**src/rtl/gear_shift_ctrl.sv**
```systemverilog
// Sequential gearbox shift controller: debounced paddles -> timed, exclusive up/down solenoid pulses + lockout.
// Latency: actuator rises DEBOUNCE_CYCLES+3 clocks after a stable press; presses while busy are rejected, never queued.
module gear_shift_ctrl #(
    parameter int NUM_GEARS            = 6,
    parameter int GEAR_W               = 4,
    parameter int CNT_W                = 32,
    parameter int DEBOUNCE_CYCLES      = 500000,
    parameter int UP_PULSE_CYCLES      = 5000000,
    parameter int DOWN_PULSE_CYCLES    = 5000000,
    parameter int NEUTRAL_PULSE_CYCLES = 2500000,
    parameter int LOCKOUT_CYCLES       = 1000000
) (
    input  logic                 clk,
    input  logic                 rst_n,
    input  logic                 up_btn,
    input  logic                 down_btn,
    input  logic                 neutral_btn,
    output logic                 up_act,
    output logic                 down_act,
    output logic [GEAR_W-1:0]    gear,
    output logic [NUM_GEARS:0]   gear_led,
    output logic                 busy,
    output logic                 reject
);

    localparam int LED_W = NUM_GEARS + 1;
    localparam int DB_W  = $clog2(DEBOUNCE_CYCLES + 1);

    localparam logic [CNT_W-1:0]  L_UP    = CNT_W'(UP_PULSE_CYCLES - 1);
    localparam logic [CNT_W-1:0]  L_DN    = CNT_W'(DOWN_PULSE_CYCLES - 1);
    localparam logic [CNT_W-1:0]  L_NT    = CNT_W'(NEUTRAL_PULSE_CYCLES - 1);
    localparam logic [CNT_W-1:0]  L_LOCK  = CNT_W'(LOCKOUT_CYCLES - 1);
    localparam logic [GEAR_W-1:0] G_ONE   = GEAR_W'(1);
    localparam logic [GEAR_W-1:0] G_TOP   = GEAR_W'(NUM_GEARS);
    localparam logic [DB_W-1:0]   DB_LAST = DB_W'(DEBOUNCE_CYCLES - 1);

    typedef enum logic [2:0] {
        S_IDLE,
        S_PULSE_UP,
        S_PULSE_DOWN,
        S_PULSE_NEUTRAL,
        S_LOCKOUT
    } state_t;

    // Button lanes: bit 0 = up, bit 1 = down, bit 2 = neutral
    logic [2:0]      w_raw;
    logic [2:0]      r_sync1;
    logic [2:0]      r_sync2;
    logic [2:0]      r_db;
    logic [2:0]      r_db_q;
    logic [2:0]      r_press;
    logic [DB_W-1:0] r_db_cnt [3];

    assign w_raw = {neutral_btn, down_btn, up_btn};

    always_ff @(posedge clk or negedge rst_n) begin
        if (!rst_n) begin
            r_sync1 <= '0;
            r_sync2 <= '0;
            r_db    <= '0;
            r_db_q  <= '0;
            r_press <= '0;
            for (int i = 0; i < 3; i++) begin
                r_db_cnt[i] <= '0;
            end
        end else begin
            r_sync1 <= w_raw;
            r_sync2 <= r_sync1;
            r_db_q  <= r_db;
            r_press <= r_db & ~r_db_q;
            for (int i = 0; i < 3; i++) begin
                if (r_sync2[i] == r_db[i]) begin
                    r_db_cnt[i] <= '0;
                end else if (r_db_cnt[i] == DB_LAST) begin
                    r_db[i]     <= r_sync2[i];
                    r_db_cnt[i] <= '0;
                end else begin
                    r_db_cnt[i] <= r_db_cnt[i] + DB_W'(1);
                end
            end
        end
    end

    logic w_up_ev;
    logic w_dn_ev;
    logic w_nt_ev;
    logic w_any_ev;

    assign w_up_ev  = r_press[0];
    assign w_dn_ev  = r_press[1];
    assign w_nt_ev  = r_press[2];
    assign w_any_ev = |r_press;

    state_t            r_state;
    state_t            w_state_nxt;
    logic [CNT_W-1:0]  r_cnt;
    logic [CNT_W-1:0]  w_cnt_nxt;
    logic [GEAR_W-1:0] r_gear;
    logic [GEAR_W-1:0] w_gear_nxt;
    logic [LED_W-1:0]  r_gear_led;
    logic              r_auto;
    logic              w_auto_nxt;
    logic              w_reject_nxt;
    logic              r_reject;
    logic              r_up_act;
    logic              r_down_act;

    always_comb begin
        w_state_nxt  = r_state;
        w_cnt_nxt    = (r_cnt != '0) ? r_cnt - CNT_W'(1) : '0;
        w_gear_nxt   = r_gear;
        w_auto_nxt   = r_auto;
        w_reject_nxt = 1'b0;
        case (r_state)
            S_IDLE: begin
                if (w_up_ev && w_dn_ev) begin
                    w_reject_nxt = 1'b1;
                end else if (w_dn_ev) begin
                    if (r_gear == '0) begin
                        w_state_nxt = S_PULSE_DOWN;
                        w_gear_nxt  = G_ONE;
                        w_cnt_nxt   = L_DN;
                    end else if (r_gear > G_ONE) begin
                        w_state_nxt = S_PULSE_DOWN;
                        w_gear_nxt  = r_gear - G_ONE;
                        w_cnt_nxt   = L_DN;
                    end else begin
                        w_reject_nxt = 1'b1;
                    end
                end else if (w_up_ev) begin
                    if (r_gear != '0 && r_gear < G_TOP) begin
                        w_state_nxt = S_PULSE_UP;
                        w_gear_nxt  = r_gear + G_ONE;
                        w_cnt_nxt   = L_UP;
                    end else begin
                        w_reject_nxt = 1'b1;
                    end
                end else if (w_nt_ev) begin
                    if (r_gear == G_ONE) begin
                        w_state_nxt = S_PULSE_NEUTRAL;
                        w_gear_nxt  = '0;
                        w_cnt_nxt   = L_NT;
                    end else if (r_gear != '0) begin
                        w_auto_nxt  = 1'b1;
                        w_state_nxt = S_PULSE_DOWN;
                        w_gear_nxt  = r_gear - G_ONE;
                        w_cnt_nxt   = L_DN;
                    end else begin
                        w_reject_nxt = 1'b1;
                    end
                end
            end
            S_PULSE_UP, S_PULSE_DOWN, S_PULSE_NEUTRAL: begin
                w_reject_nxt = w_any_ev;
                if (w_up_ev || w_dn_ev) begin
                    w_auto_nxt = 1'b0;
                end
                if (r_cnt == '0) begin
                    w_state_nxt = S_LOCKOUT;
                    w_cnt_nxt   = L_LOCK;
                end
            end
            S_LOCKOUT: begin
                w_reject_nxt = w_any_ev;
                // An abort press landing on the final lockout cycle still cancels the step-down
                if (w_up_ev || w_dn_ev) begin
                    w_auto_nxt = 1'b0;
                end
                if (r_cnt == '0) begin
                    if (w_auto_nxt && r_gear > G_ONE) begin
                        w_state_nxt = S_PULSE_DOWN;
                        w_gear_nxt  = r_gear - G_ONE;
                        w_cnt_nxt   = L_DN;
                    end else if (w_auto_nxt && r_gear == G_ONE) begin
                        w_state_nxt = S_PULSE_NEUTRAL;
                        w_gear_nxt  = '0;
                        w_auto_nxt  = 1'b0;
                        w_cnt_nxt   = L_NT;
                    end else begin
                        w_state_nxt = S_IDLE;
                    end
                end
            end
            default: begin
                w_state_nxt = S_IDLE;
            end
        endcase
    end

    always_ff @(posedge clk or negedge rst_n) begin
        if (!rst_n) begin
            r_state    <= S_IDLE;
            r_cnt      <= '0;
            r_gear     <= '0;
            r_gear_led <= LED_W'(1);
            r_auto     <= 1'b0;
            r_reject   <= 1'b0;
            r_up_act   <= 1'b0;
            r_down_act <= 1'b0;
        end else begin
            r_state    <= w_state_nxt;
            r_cnt      <= w_cnt_nxt;
            r_gear     <= w_gear_nxt;
            r_gear_led <= LED_W'(1) << w_gear_nxt;
            r_auto     <= w_auto_nxt;
            r_reject   <= w_reject_nxt;
            r_up_act   <= (w_state_nxt == S_PULSE_UP) || (w_state_nxt == S_PULSE_NEUTRAL);
            r_down_act <= (w_state_nxt == S_PULSE_DOWN);
        end
    end

    assign up_act   = r_up_act;
    assign down_act = r_down_act;
    assign gear     = r_gear;
    assign gear_led = r_gear_led;
    assign busy     = (r_state != S_IDLE);
    assign reject   = r_reject;

endmodule

```
**config.mk**
```make
export PLATFORM = ihp-sg13g2
export DESIGN_NAME = gear_shift_ctrl
export DESIGN_NICKNAME = d
export VERILOG_FILES = /design/src/rtl/gear_shift_ctrl.sv
export SDC_FILE = /design/constraint.sdc
export NUM_CORES = 1
export LEC_CHECK = 0
export ABC_CLOCK_PERIOD_IN_PS = 1470
export BUFFER_PORTS_ARGS = -buffer_cell sg13g2_buf_2
export CELL_PAD_IN_SITES_DETAIL_PLACEMENT = 0
export CELL_PAD_IN_SITES_GLOBAL_PLACEMENT = 2
export CORE_UTILIZATION = 38
export CTS_CLUSTER_SIZE = 7
export DETAILED_ROUTE_END_ITERATION = 16
export PLACE_DENSITY = 0.87
export SLEW_MARGIN = 5
export SYNTH_ARGS = -nofsm -noshare
export SYNTH_HDL_FRONTEND = slang
export SYNTH_SLANG_ARGS = --single-unit
```
**constraint.sdc**
```tcl
create_clock -name clk -period 1.47 [get_ports clk]
set_input_delay 0.2205 -clock clk [delete_from_list [all_inputs] [get_ports clk]]
set_output_delay 0.2205 -clock clk [all_outputs]
set_load 0.02 [all_outputs]
```
-- After elaboration in Yosys (flattened, before gate mapping)
Index checks and enable logic that the tools add are counted.
W data, S select, Z words.
- $add $sub $neg: 6
- multipliers: 0
- divide/modulo/power cells: 0
- $lt $le $gt $ge: 2
- equality and inequality tests: 20
- shift-type cells: 1
- multiplexer cells: 70
- bitwise gates (word level): 5
- reduce and logical (&&, ||, !) cells: 20
- operators by type and width (cell ; count):
    $mux W32 ; 14
    $mux W19 ; 6
    $pmux W32 S3 ; 1
    $add A19 B1 Y19 const B ; 3
    $eq A19 B19 Y1 const B ; 3
    $mux W4 ; 12
    $mux W3 ; 11
    $logic_not A32 Y1 ; 1
    $reduce_bool A32 Y1 ; 1
    $sub A32 B1 Y32 const B ; 1
    $mux W1 ; 20
    $eq A3 B2 Y1 const B ; 4
    $ne A2 B2 Y1 const B ; 6
    $pmux W3 S3 ; 1
    $pmux W4 S2 ; 1
    $reduce_and A7 Y1 ; 1
    $shl A1 B4 Y7 const A ; 1
    $eq A3 B1 Y1 const B ; 2
    $reduce_and A2 Y1 ; 3
    $reduce_bool A3 Y1 ; 2
    $reduce_or A3 Y1 ; 2
    $add A4 B1 Y4 const B ; 1
    $eq A4 B1 Y1 const B ; 1
    $gt A4 B1 Y1 const B ; 1
    other kinds (16) ; 25
- bits in registers: 122
- bits in latches: 0
- bits in writable memories: 0
- memory bits (read-only): 0
- input port bits: 5
- logic and storage cells: 142
- memories kept: 0

-- Logic depth before layout (Yosys ltp)
Gate-level depths: netlist of the first run.
- word-level depth: 10
- gate-level depth with buffers: 11
- gate-level depth less buffers: 7

-- Least setup slack after synthesis of the first run
Ideal clock, no wire load.
- kind: reg-to-reg
- start point: register r_cnt[0]
- end point: register r_gear_led[0] (netlist: gear_led[0])
- library setup time: 121 ps
- arrival time: 1374 ps
- required time: 1349 ps
- setup slack: -25 ps
- stages on the path, launching flop included: 9
- buffers on the path: 1
- path through: dfrbpq_1 nor4_2 nand2_2 buf_8 nor3_2 a221oi_1 nor4_2 inv_4 or3_1
- word-level cells in the longest chain between the ends: 4
- ends and longest elaborated chain (element ; line ; RTL):
    from (decl) ; 96 ; logic [CNT_W-1:0] r_cnt;
    from (signal assigned) ; 202 ; r_cnt <= w_cnt_nxt;
    $logic_not A32 Y1 ; 169 ; if (r_cnt == '0) begin
    $mux W4 ; 169 ;
    $pmux W4 S2 ; 114 ; case (r_state)
    net w_gear_nxt[0] ; 99 ; logic [GEAR_W-1:0] w_gear_nxt;
    $shl A1 B4 Y7 ; 204 ; r_gear_led <= LED_W'(1) << w_gear_nxt;
    to (signal assigned) ; 204 ;
    to (decl) ; 100 ; logic [LED_W-1:0] r_gear_led;
The timed path passes the listed nets, and every way through them passes these cells.
A chain may end at the register's enable or synchronous reset.

-- Worst setup path in the final report of the first run
- start point: register r_cnt[13]
- end point: register r_cnt[21]
- word-level cells in the longest chain between the ends: 9
- elaborated cells on any way between the ends: 18
- those cells by class: 1 x add/sub; 15 x mux; 2 x reduce/logical
- ends and longest elaborated chain (element ; line ; RTL):
    $sub A32 B1 Y32 / $reduce_bool A32 Y1 (equally long branches) ; 110 ; w_cnt_nxt = (r_cnt != '0) ? r_cnt - CNT_W'(1) : '0;
    $mux W32 ; 110 ;
    $mux W32 ; 143 ; end else if (r_gear != '0) begin
    $mux W32 ; 139 ; if (r_gear == G_ONE) begin
    $mux W32 ; 138 ; end else if (w_nt_ev) begin
    $mux W32 ; 130 ; end else if (w_up_ev) begin
    $mux W32 ; 118 ; end else if (w_dn_ev) begin
    $mux W32 ; 116 ; if (w_up_ev && w_dn_ev) begin
    $pmux W32 S3 (*) ; 114 ;
    net w_cnt_nxt[21] ; 97 ; logic [CNT_W-1:0] w_cnt_nxt;
The timed path passes the listed nets; every way through them passes the cells marked *.

==> run metrics, run 1 <==
worst setup path end r_cnt[21]; register bit count reported by yosys roughly 120; capture point of the worst reg-to-reg path r_cnt[21]; effective utilization at floorplan 0.390; largest net degree at the start of global routing 17; placed wire-length estimate roughly 13 mm; most used standard cells in the synthesized netlist sg13g2_dfrbpq_1, sg13g2_nor2_1, sg13g2_xnor2_1; count of yosys warnings during synthesis 1; startpoint types register; final routed wirelength across all metal layers 18.5 mm; grt ovf 0; unrepaired setup endpoints after global routing yes; initial antenna violation count 0; post-route clock period utilization 1.01; fraction of the yosys area taken by sequential cells 0.540; pwr dens between 600 and 700 nW/um2; clock latency on the worst-skew pair around 0.37 ns; number of hold-slack violations in the final timing report 0; Metal2 WL 10.1 mm; Post-layout nets 802; CP endpoint kind register; startpoint of the lowest-slack hold path r_sync1[1]; normalized max-slew margin 0.875; TritonCTS clock tree built; largest cells by area after synthesis sg13g2_dfrbpq_1, sg13g2_nor2_1, sg13g2_xnor2_1, sg13g2_xor2_1, sg13g2_o21ai_1; Worst R2R Start r_cnt[13]; Core Box Area approximately 28000 um2; vertical die dimension about 210 um; most common cell in the netlist sg13g2_dfrbpq_1; WHS between 0.15 and 0.2 ns; run status finished with violations; R2R depth 9; upper clock frequency limit approximately 0.67 GHz; library cell with the largest summed area after synthesis sg13g2_dfrbpq_1; maximum level of the CTS H-tree 5; number of nets in the synthesized netlist around 640; Max Slew Vio Count 0; maximum fanout encountered on the critical timing path 5; leak pwr between 1000 and 1500 nW; Synth Area per Inst between 15 and 20 um2; worst vdd ir approximately 15000 uV; remaining antenna violation count 0; reg2reg setup slack -0.02 ns; share of the synthesized area in the top cell type 0.540; first-pass GRT wire length around 30 mm; DR vias 4845; worst min path class register to register; drt first-iter violations 222; clock transition at the registers of the reported paths 0.02 ns; Row Count 44; worst clock skew between 0.008 and 0.009 ns; proportion of layout cells with a drive suffix above 1 0.163; Die ar. 42000 um2; Setup WS post-layout -0.0151 ns; Cell Area, Synth roughly 11000 um2; routability congestion estimate 0.451; total global-route track usage 0.0607; Longest Clk Path Bufs 3; Clock Tree Root sg13g2_buf_8; startpoint of the worst setup timing path r_cnt[13]; Detail Route Metal3 WL 7.86 mm; Final setup violation count 11; count of cell types in the netlist 35; Port Buffers 19; Metal4 wire length between 500 and 600 um; critical path data arrival time around 1.7 ns; class of the most critical setup path register to register; number of max-fanout violations in the final report 1; required time of the critical path roughly 1.7 ns; Cells after Synth 630; ANT cells 0; Chip Width between 200 and 250 um; Avg Vias per Cell 6.04; post-synthesis to final-layout area growth 24.0%; Synth Flop Type sg13g2_dfrbpq_1; TritonCTS Buffers 49; vias in the first global route roughly 5100; minimum clock period about 1.5 ns; Final Power 0.00911 W; violated checks max-fanout violations, negative setup slack; Initial DRT Pass Iterations 4; number of design rule violations left after detail routing 0; Taps Inserted 0; Top-Level Pins 20; count of max-cap constraint violations 0; clock tree sinks between 100 and 150; routed length per instance about 23 um; actual slew at the worst max-slew pin approximately 0.31 ns
## final cells by class
class,count,area (um2)
fillers,1610,14600
multi-input cells,441,4660
repair buffers,152,1300
clock buffers,49,1500
clock inverters,7,38.1
flip-flops and latches,121,5930
inverters,32,181
## timing repair
action	in CTS	in global routing
hold buffers	3	0
pin swaps	5	17
gates resized for setup	7	23
setup buffers	10	18
endpoints found under the hold margin	3	0
setup endpoints to repair	22	54
cloned	0	0
## kinds of logic (layout without fill, tap and decap cells)
group           count (synthesis)  count (layout)  synth area share
compound gates                 71              71            0.0638
mux                             3               3           0.00496
xor+xnor                       73              73            0.0965
buf+inv                        68             240            0.0466
simple gates                  294             294             0.248
flops                         121             121             0.540
## through the flow
stage / setup TNS (ns) / setup slack [ns] / instance area, um2 / instances / util
3_3_place_gp: -0.0145 / -0.0145 / 11700 / 719 / 0.414
2_1_floorplan: 0 / 0.0112 / 11000 / 630 / -
6_report: -0.0827 / -0.0151 / 13600 / 802 / 0.483
3_5_place_dp: -0.688 / -0.0778 / 11700 / 719 / 0.414
5_1_grt: -2.29 / -0.106 / 13600 / 802 / 0.483
4_1_cts: -0.0146 / -0.0146 / 13400 / 787 / 0.475
## per-layer routing
layer	track usage	up-vias	part of all wire
Metal1	-	2584	-
Metal2	0.151	2172	0.55
Metal3	0.0969	89	0.42
Metal4	0.00106	0	0.030
Metal5	0	-	0
## critical path, cell delays in order, from the launching register on
cell	delay [ns]
sg13g2_dfrbpq_1	0.17
sg13g2_or2_1	0.12
sg13g2_or4_1	0.26
sg13g2_buf_1	0.10
sg13g2_or4_1	0.23
sg13g2_buf_1	0.11
sg13g2_nor4_2	0.14
sg13g2_nor2_1	0.08
sg13g2_buf_4	0.10
sg13g2_o21ai_1	0.05
## placed cells by master (no fill, tap or decap), types with 7 or more instances in the layout
cell / Yosys / layout
sg13g2_nand2_1: 42 / 40
sg13g2_and4_1: 9 / 9
sg13g2_nor4_2: 9 / 15
sg13g2_o21ai_1: 35 / 35
sg13g2_buf_16: 1 / 16
sg13g2_buf_2: 8 / 35
sg13g2_nor2_1: 94 / 92
sg13g2_nand2b_1: 8 / 8
sg13g2_a221oi_1: 7 / 7
sg13g2_xor2_1: 29 / 29
sg13g2_nand4_1: 12 / 12
sg13g2_nand3_1: 24 / 24
sg13g2_buf_1: 26 / 104
sg13g2_inv_1: 30 / 37
sg13g2_nor4_1: 22 / 16
sg13g2_nor3_1: 20 / 18
sg13g2_buf_8: 1 / 37
sg13g2_and2_1: 10 / 10
sg13g2_a21oi_1: 23 / 19
sg13g2_xnor2_1: 44 / 44
sg13g2_or2_1: 13 / 12
sg13g2_dfrbpq_1: 121 / 118
sg13g2_nor2b_1: 11 / 11
## report_power, final
part	internal, W	switching [W]
registers	0.00449	0.0000140
logic	0.0000316	0.0000673
clock network	0.00323	0.00128
## state kept, by name, summed over array words and instances, names as in the netlist
register / cells
up_act: 1
down_act: 1
reject: 1
r_db_q: 3
r_press: 3
r_auto: 1
r_sync2: 3
r_sync1: 3
r_cnt: 32
r_db_cnt: 57
r_db: 3
gear: 4
gear_led: 7
r_state: 2
## worst min-delay path by stage
stage	end	slack (ns)	depth (start not counted)
4_1_cts	r_sync2[1]	0.19	0
5_1_grt	r_sync2[1]	0.20	0
3_5_place_dp	r_sync2[1]	0.19	0
3_3_place_gp	r_sync2[2]	0.19	0
2_1_floorplan	r_sync2[0]	0.18	0
6_report	r_sync2[1]	0.19	0
Power figures use the tool's default switching activity.
==> run 2, diff against run 1 <==
Settings changed: CELL_PAD_IN_SITES_DETAIL_PLACEMENT 0 to not set, CELL_PAD_IN_SITES_GLOBAL_PLACEMENT 2 to not set, CORE_UTILIZATION 38 to 45, PLACE_DENSITY 0.87 to 0.75.
==> run metrics, run 2 (synthesis results as in run 1) <==
run status finished with violations; violated checks max-fanout violations, negative setup slack; largest net degree at the start of global routing 17; remaining antenna violation count 0; placed wire-length estimate about 13 mm; Port Buffers 19; startpoint of the worst setup timing path r_cnt[30]; max FFs per register 57; Crit path largest cell delay 0.23 ns; Final Power 0.00909 W; power dissipated by switching net loads about 0.0013 W; critical path data arrival time 1.73 ns; count of max-cap constraint violations 0; worst vdd ir just over 9000 uV; Chip Width between 150 and 200 um; routability congestion estimate roughly 0.47; clock transition at the registers of the reported paths 0.02 ns; proportion of layout cells with a drive suffix above 1 0.194; R2R depth 9; TritonCTS clock tree built; post-synthesis to final-layout area growth 24.3%; Top-Level Pins 20; vertical die dimension 191 um; Final setup violation count 5; actual slew at the worst max-slew pin between 0.3 and 0.4 ns; number of max-fanout violations in the final report 1; critical path depth 9; number of hold-slack violations in the final timing report 0; ANT cells 0; total global-route track usage 0.0687; Clock Tree Root sg13g2_buf_8; clock network power share 0.494; final cell area excluding filler cells ~14000 um2; TritonCTS Buffers 49; Row Count 40; upper clock frequency limit 0.671 GHz; normalized max-slew margin 0.873; Longest Clk Path Bufs 3; design internal power about 0.0078 W; post-detailed-placement cell area roughly 12000 um2; combinational fraction of design power 0.011; crit-path leading delay family simple AND/OR/NAND/NOR gates; drt first-iter violations approximately 340; leak pwr roughly 730 nW; Die ar. 36600 um2; CP endpoint kind register; crit path buf inv count 3; post-route clock period utilization 1.01; number of design rule violations left after detail routing 0; Max Slew Vio Count 0; Taps Inserted 0; worst clock skew approximately 0.012 ns; maximum level of the CTS H-tree 5; grt ovf 0; final routed wirelength across all metal layers 18.8 mm; Worst R2R Start r_cnt[30]; minimum clock period approximately 1.5 ns; unrepaired setup endpoints after global routing yes; clock tree sinks ~120; Setup WS post-layout -0.0194 ns; clock latency on the worst-skew pair about 0.37 ns; vias in the first global route just under 5000; initial antenna violation count 0; switching fraction of total power 0.148; most used cells in the layout excluding fill and tap cells sg13g2_dfrbpq_1, sg13g2_buf_1, sg13g2_nor2_1; most common cell after layout, fill and taps aside sg13g2_dfrbpq_1; Initial DRT Pass Iterations 4; Post-layout nets 789; routed length per instance between 20 and 25 um; DR vias 5028; Largest Register r_db_cnt; CP max stage cell sg13g2_and4_2; register share of total power 0.495; required time of the critical path between 1.5 and 2 ns; Avg Vias per Cell ~6.4; startpoint types register; Core Box Area between 20000 and 25000 um2; class of the most critical setup path register to register; crit-path cells nor3_2, nand3_1, buf_4, buf_1, nor3_1, a21o_1, and4_2, inv_4, or3_1; effective utilization at floorplan 0.467; pwr dens about 670 nW/um2; first-pass GRT wire length around 30 mm; maximum fanout encountered on the critical timing path 5; worst min path class input port to asynchronous set/reset pin
## run 2: changes by cell type in the layout (fill, tap and decap cells not counted), moves of 3 or more
cell,previous run,this run
sg13g2_nor4_2,15,19
sg13g2_buf_1,104,89
sg13g2_nand2_1,40,37
sg13g2_nor2_1,92,88
sg13g2_nor2_2,4,8
sg13g2_a21oi_2,4,9
sg13g2_nand2_2,3,6
sg13g2_nor4_1,16,12
sg13g2_a21oi_1,19,14
## run 2: what timing repair did
item                                    CTS  global route
hold endpoints to repair                  3             0
hold buffers                              3             0
setup buffers                             3            23
pin swaps                                 3            38
gates resized for setup                   4            51
endpoints found under the setup margin   24            54
## run 2: final cells by class
type,instances,area (um2)
Fill cell,1158,9870
Multi-Input combinational cell,441,4760
Inverter,32,185
Clock inverter,7,38.1
Timing Repair Buffer,139,1220
Clock buffer,49,1500
Sequential cell,121,5940
## run 2: per-stage QoR
stage	instances	utilization	TNS [ns]	setup slack [ns]	hold slack, ns
floorplan	630	-	0	0.0112	0.184
finish	789	0.580	-0.0338	-0.0194	0.0961
CTS	767	0.562	-0.00246	-0.00246	0.103
detailed placement	705	0.492	-0.387	-0.0668	0.186
global route	789	0.580	-2.23	-0.112	0.0802
global placement	705	0.492	0	0.00987	0.184
## run 2: path summary, 6_finish.rpt
kind	endpoint	slack, ns
max	gear_led[0]	-0.02
min	r_db_cnt[56]	0.1
max reg2reg	gear_led[0]	-0.02
min reg2reg	r_sync2[1]	0.19
max in group asynchronous	gear[3]	0.89
min in group clk	r_sync2[1]	0.19
## run 2: power by group through the flow
stage | logic (W) | clock network (W) | registers, W
after global routing | 0.000114 | 0.00471 | 0.00450
final | 0.000101 | 0.00449 | 0.00450
after detailed placement | 0.0000972 | 0 | 0.00453
after global placement | 0.0000925 | 0 | 0.00453
after CTS | 0.000103 | 0.00452 | 0.00450
after floorplan | 0.0000295 | 0 | 0.00453
## run 2: layer usage
layer   global-route usage  wire length, um
Metal2               0.183            10600
Metal3               0.100             7510
Metal4             0.00110              720
Metal5                   0                0
## run 2: worst register-to-register path, stage delays in order (launching register included)
cell,delay (ns)
sg13g2_dfrbpq_1,0.18
sg13g2_nor3_2,0.14
sg13g2_nand3_1,0.10
sg13g2_buf_4,0.11
sg13g2_buf_1,0.09
sg13g2_nor3_1,0.16
sg13g2_a21o_1,0.16
sg13g2_and4_2,0.23
sg13g2_inv_4,0.05
sg13g2_or3_1,0.14
==> run 3, diff against run 2 <==
Settings changed: PLACE_DENSITY 0.75 to not set, PLACE_DENSITY_LB_ADDON set to 0.08.
==> run metrics, run 3 (synthesis results as in run 1) <==
normalized max-slew margin 0.877; routability congestion estimate approximately 0.45; Clock Tree Root sg13g2_buf_8; Die ar. between 30000 and 40000 um2; Chip Width around 190 um; CP endpoint kind register; pwr dens roughly 660 nW/um2; Taps Inserted 0; number of inserted filler cells in the final layout around 1200; number of max-fanout violations in the final report 1; Port Buffers 19; minimum clock period 1.48 ns; effective utilization at floorplan 0.467; number of design rule violations left after detail routing 0; maximum fanout encountered on the critical timing path 8; crit-path leading delay family simple AND/OR/NAND/NOR gates; TritonCTS clock tree built; upper clock frequency limit 0.675 GHz; violated checks max-fanout violations, negative setup slack; most used cells in the layout excluding fill and tap cells sg13g2_dfrbpq_1, sg13g2_buf_1, sg13g2_nor2_1; Setup WS post-layout -0.0114 ns; area taken by flip-flops and latches approximately 5900 um2; count of max-cap constraint violations 0; routed length per instance between 20 and 25 um; Row Count 40; Detail Route Metal3 WL around 7.6 mm; Avg Vias per Cell roughly 5.9; max FFs per register between 50 and 60; Metal4 wire length 272 um; maximum level of the CTS H-tree 5; class of the most critical setup path register to register; Top-Level Pins 20; Metal2 WL 9.69 mm; post-route clock period utilization 1.01; Initial DRT Pass Iterations 4; clock latency on the worst-skew pair approximately 0.37 ns; Final setup violation count 5; reg2reg setup slack -0.01 ns; capture point of the worst reg-to-reg path r_cnt[21]; power dissipated by switching net loads approximately 0.0013 W; initial antenna violation count 0; worst-case setup slack after placement -0.0225 ns; DR vias approximately 4800; crit path buf inv count 4; remaining antenna violation count 0; grt ovf 0; crit-path cells or2_1, or4_1, buf_1, or4_1, buf_2, buf_1, nor2_2, or2_1, buf_8, o21ai_1; R2R depth 10; clock tree sinks 121; Largest Register r_db_cnt; actual slew at the worst max-slew pin 0.309 ns; Worst R2R Start r_cnt[14]; most common cell after layout, fill and taps aside sg13g2_dfrbpq_1; clock network power share 0.493; Max Slew Vio Count 0; Core Box Area approximately 24000 um2; CP max stage cell sg13g2_or4_1; combinational fraction of design power 0.012; drt first-iter violations 266; vias in the first global route roughly 5000; design internal power 0.00776 W; Final Instance Count excl. Fillers about 810; largest net degree at the start of global routing 17; ANT cells 0; worst min path class input port to asynchronous set/reset pin; clock transition at the registers of the reported paths 0.02 ns; Crit path largest cell delay around 0.24 ns; first-pass GRT wire length between 20 and 30 mm; TritonCTS Buffers 49; worst clock skew ~0.011 ns; required time of the critical path approximately 1.7 ns; placed wire-length estimate between 10 and 15 mm; post-synthesis to final-layout area growth 25.5%; critical path data arrival time between 1.5 and 2 ns; startpoint types register; vertical die dimension between 150 and 200 um; register share of total power 0.494; number of hold-slack violations in the final timing report 0; switching fraction of total power 0.147; Post-layout nets ~800; run status finished with violations; area of the multi-input gates roughly 4700 um2; final routed wirelength across all metal layers between 15 and 20 mm; total placed cells including tap cells roughly 730; Longest Clk Path Bufs 3; total global-route track usage 0.0675; worst vdd ir between 9000 and 10000 uV; unrepaired setup endpoints after global routing yes; leak pwr ~710 nW; proportion of layout cells with a drive suffix above 1 0.175
run 3: power groups by stage:
stage / registers [W] / logic, W / clock network (W)
finish: 0.00450 / 0.000113 / 0.00448
global route: 0.00450 / 0.000128 / 0.00473
CTS: 0.00450 / 0.000116 / 0.00454
detailed placement: 0.00453 / 0.000111 / 0
global placement: 0.00453 / 0.000109 / 0
floorplan: 0.00453 / 0.0000295 / 0
run 3: final cells by class:
cell class,count,share of cell area
sequential,121,0.430
timing repair buffer,161,0.103
multi-input combinational,441,0.342
clock buffer,49,0.109
inverter,32,0.0134
clock inverter,7,0.00276
run 3: worst max path at each step:
stage                             end  cells past startpoint       from  slack [ns]
after floorplan             r_cnt[12]                     10   r_cnt[4]        0.01
after global placement    gear_led[4]                      8  r_cnt[25]       0.006
after detailed placement    r_cnt[24]                      7   r_cnt[3]       -0.02
after CTS                 gear_led[0]                      7   r_cnt[3]        0.01
after global routing      gear_led[2]                      8  r_cnt[14]       -0.12
final                       r_cnt[21]                     10  r_cnt[14]       -0.01
run 3: what timing repair did:
item	4_1_cts	5_1_grt
pin swaps	4	20
hold buffers	3	0
resized for setup	3	33
setup endpoints to repair	7	47
cloned	0	0
setup buffers	3	17
hold endpoints to repair	3	0
run 3: worst register-to-register path: cells and delay by family, from the launching register on:
| family | cells | stage delay (ns) |
|---|---|---|
| DFF | 1 | 0.18 |
| and+or+nand+nor | 5 | 0.72 |
| AOI/OAI and AO/OA | 1 | 0.06 |
| buffers and inverters | 4 | 0.40 |
run 3: metrics by stage:
stage / hold WS [ns] / setup TNS (ns) / util / area (um2) / power (W)
after detailed placement: 0.186 / -0.0567 / 0.501 / 11800 / 0.00464
final: 0.126 / -0.0294 / 0.586 / 13800 / 0.00909
after global placement: 0.187 / 0 / 0.501 / 11800 / 0.00464
after CTS: 0.125 / 0 / 0.572 / 13400 / 0.00916
after floorplan: 0.184 / 0 / - / 11000 / 0.00456
after global routing: 0.117 / -2.58 / 0.586 / 13800 / 0.00935
run 3: routing by layer:
| metal | vias up | global-route usage | part of all wire |
|---|---|---|---|
| Metal2 | 2143 | 0.168 | 0.55 |
| Metal4 | 0 | 0.000365 | 0.015 |
| Metal1 | 2588 | - | - |
| Metal5 | - | 0 | 0 |
| Metal3 | 63 | 0.108 | 0.43 |
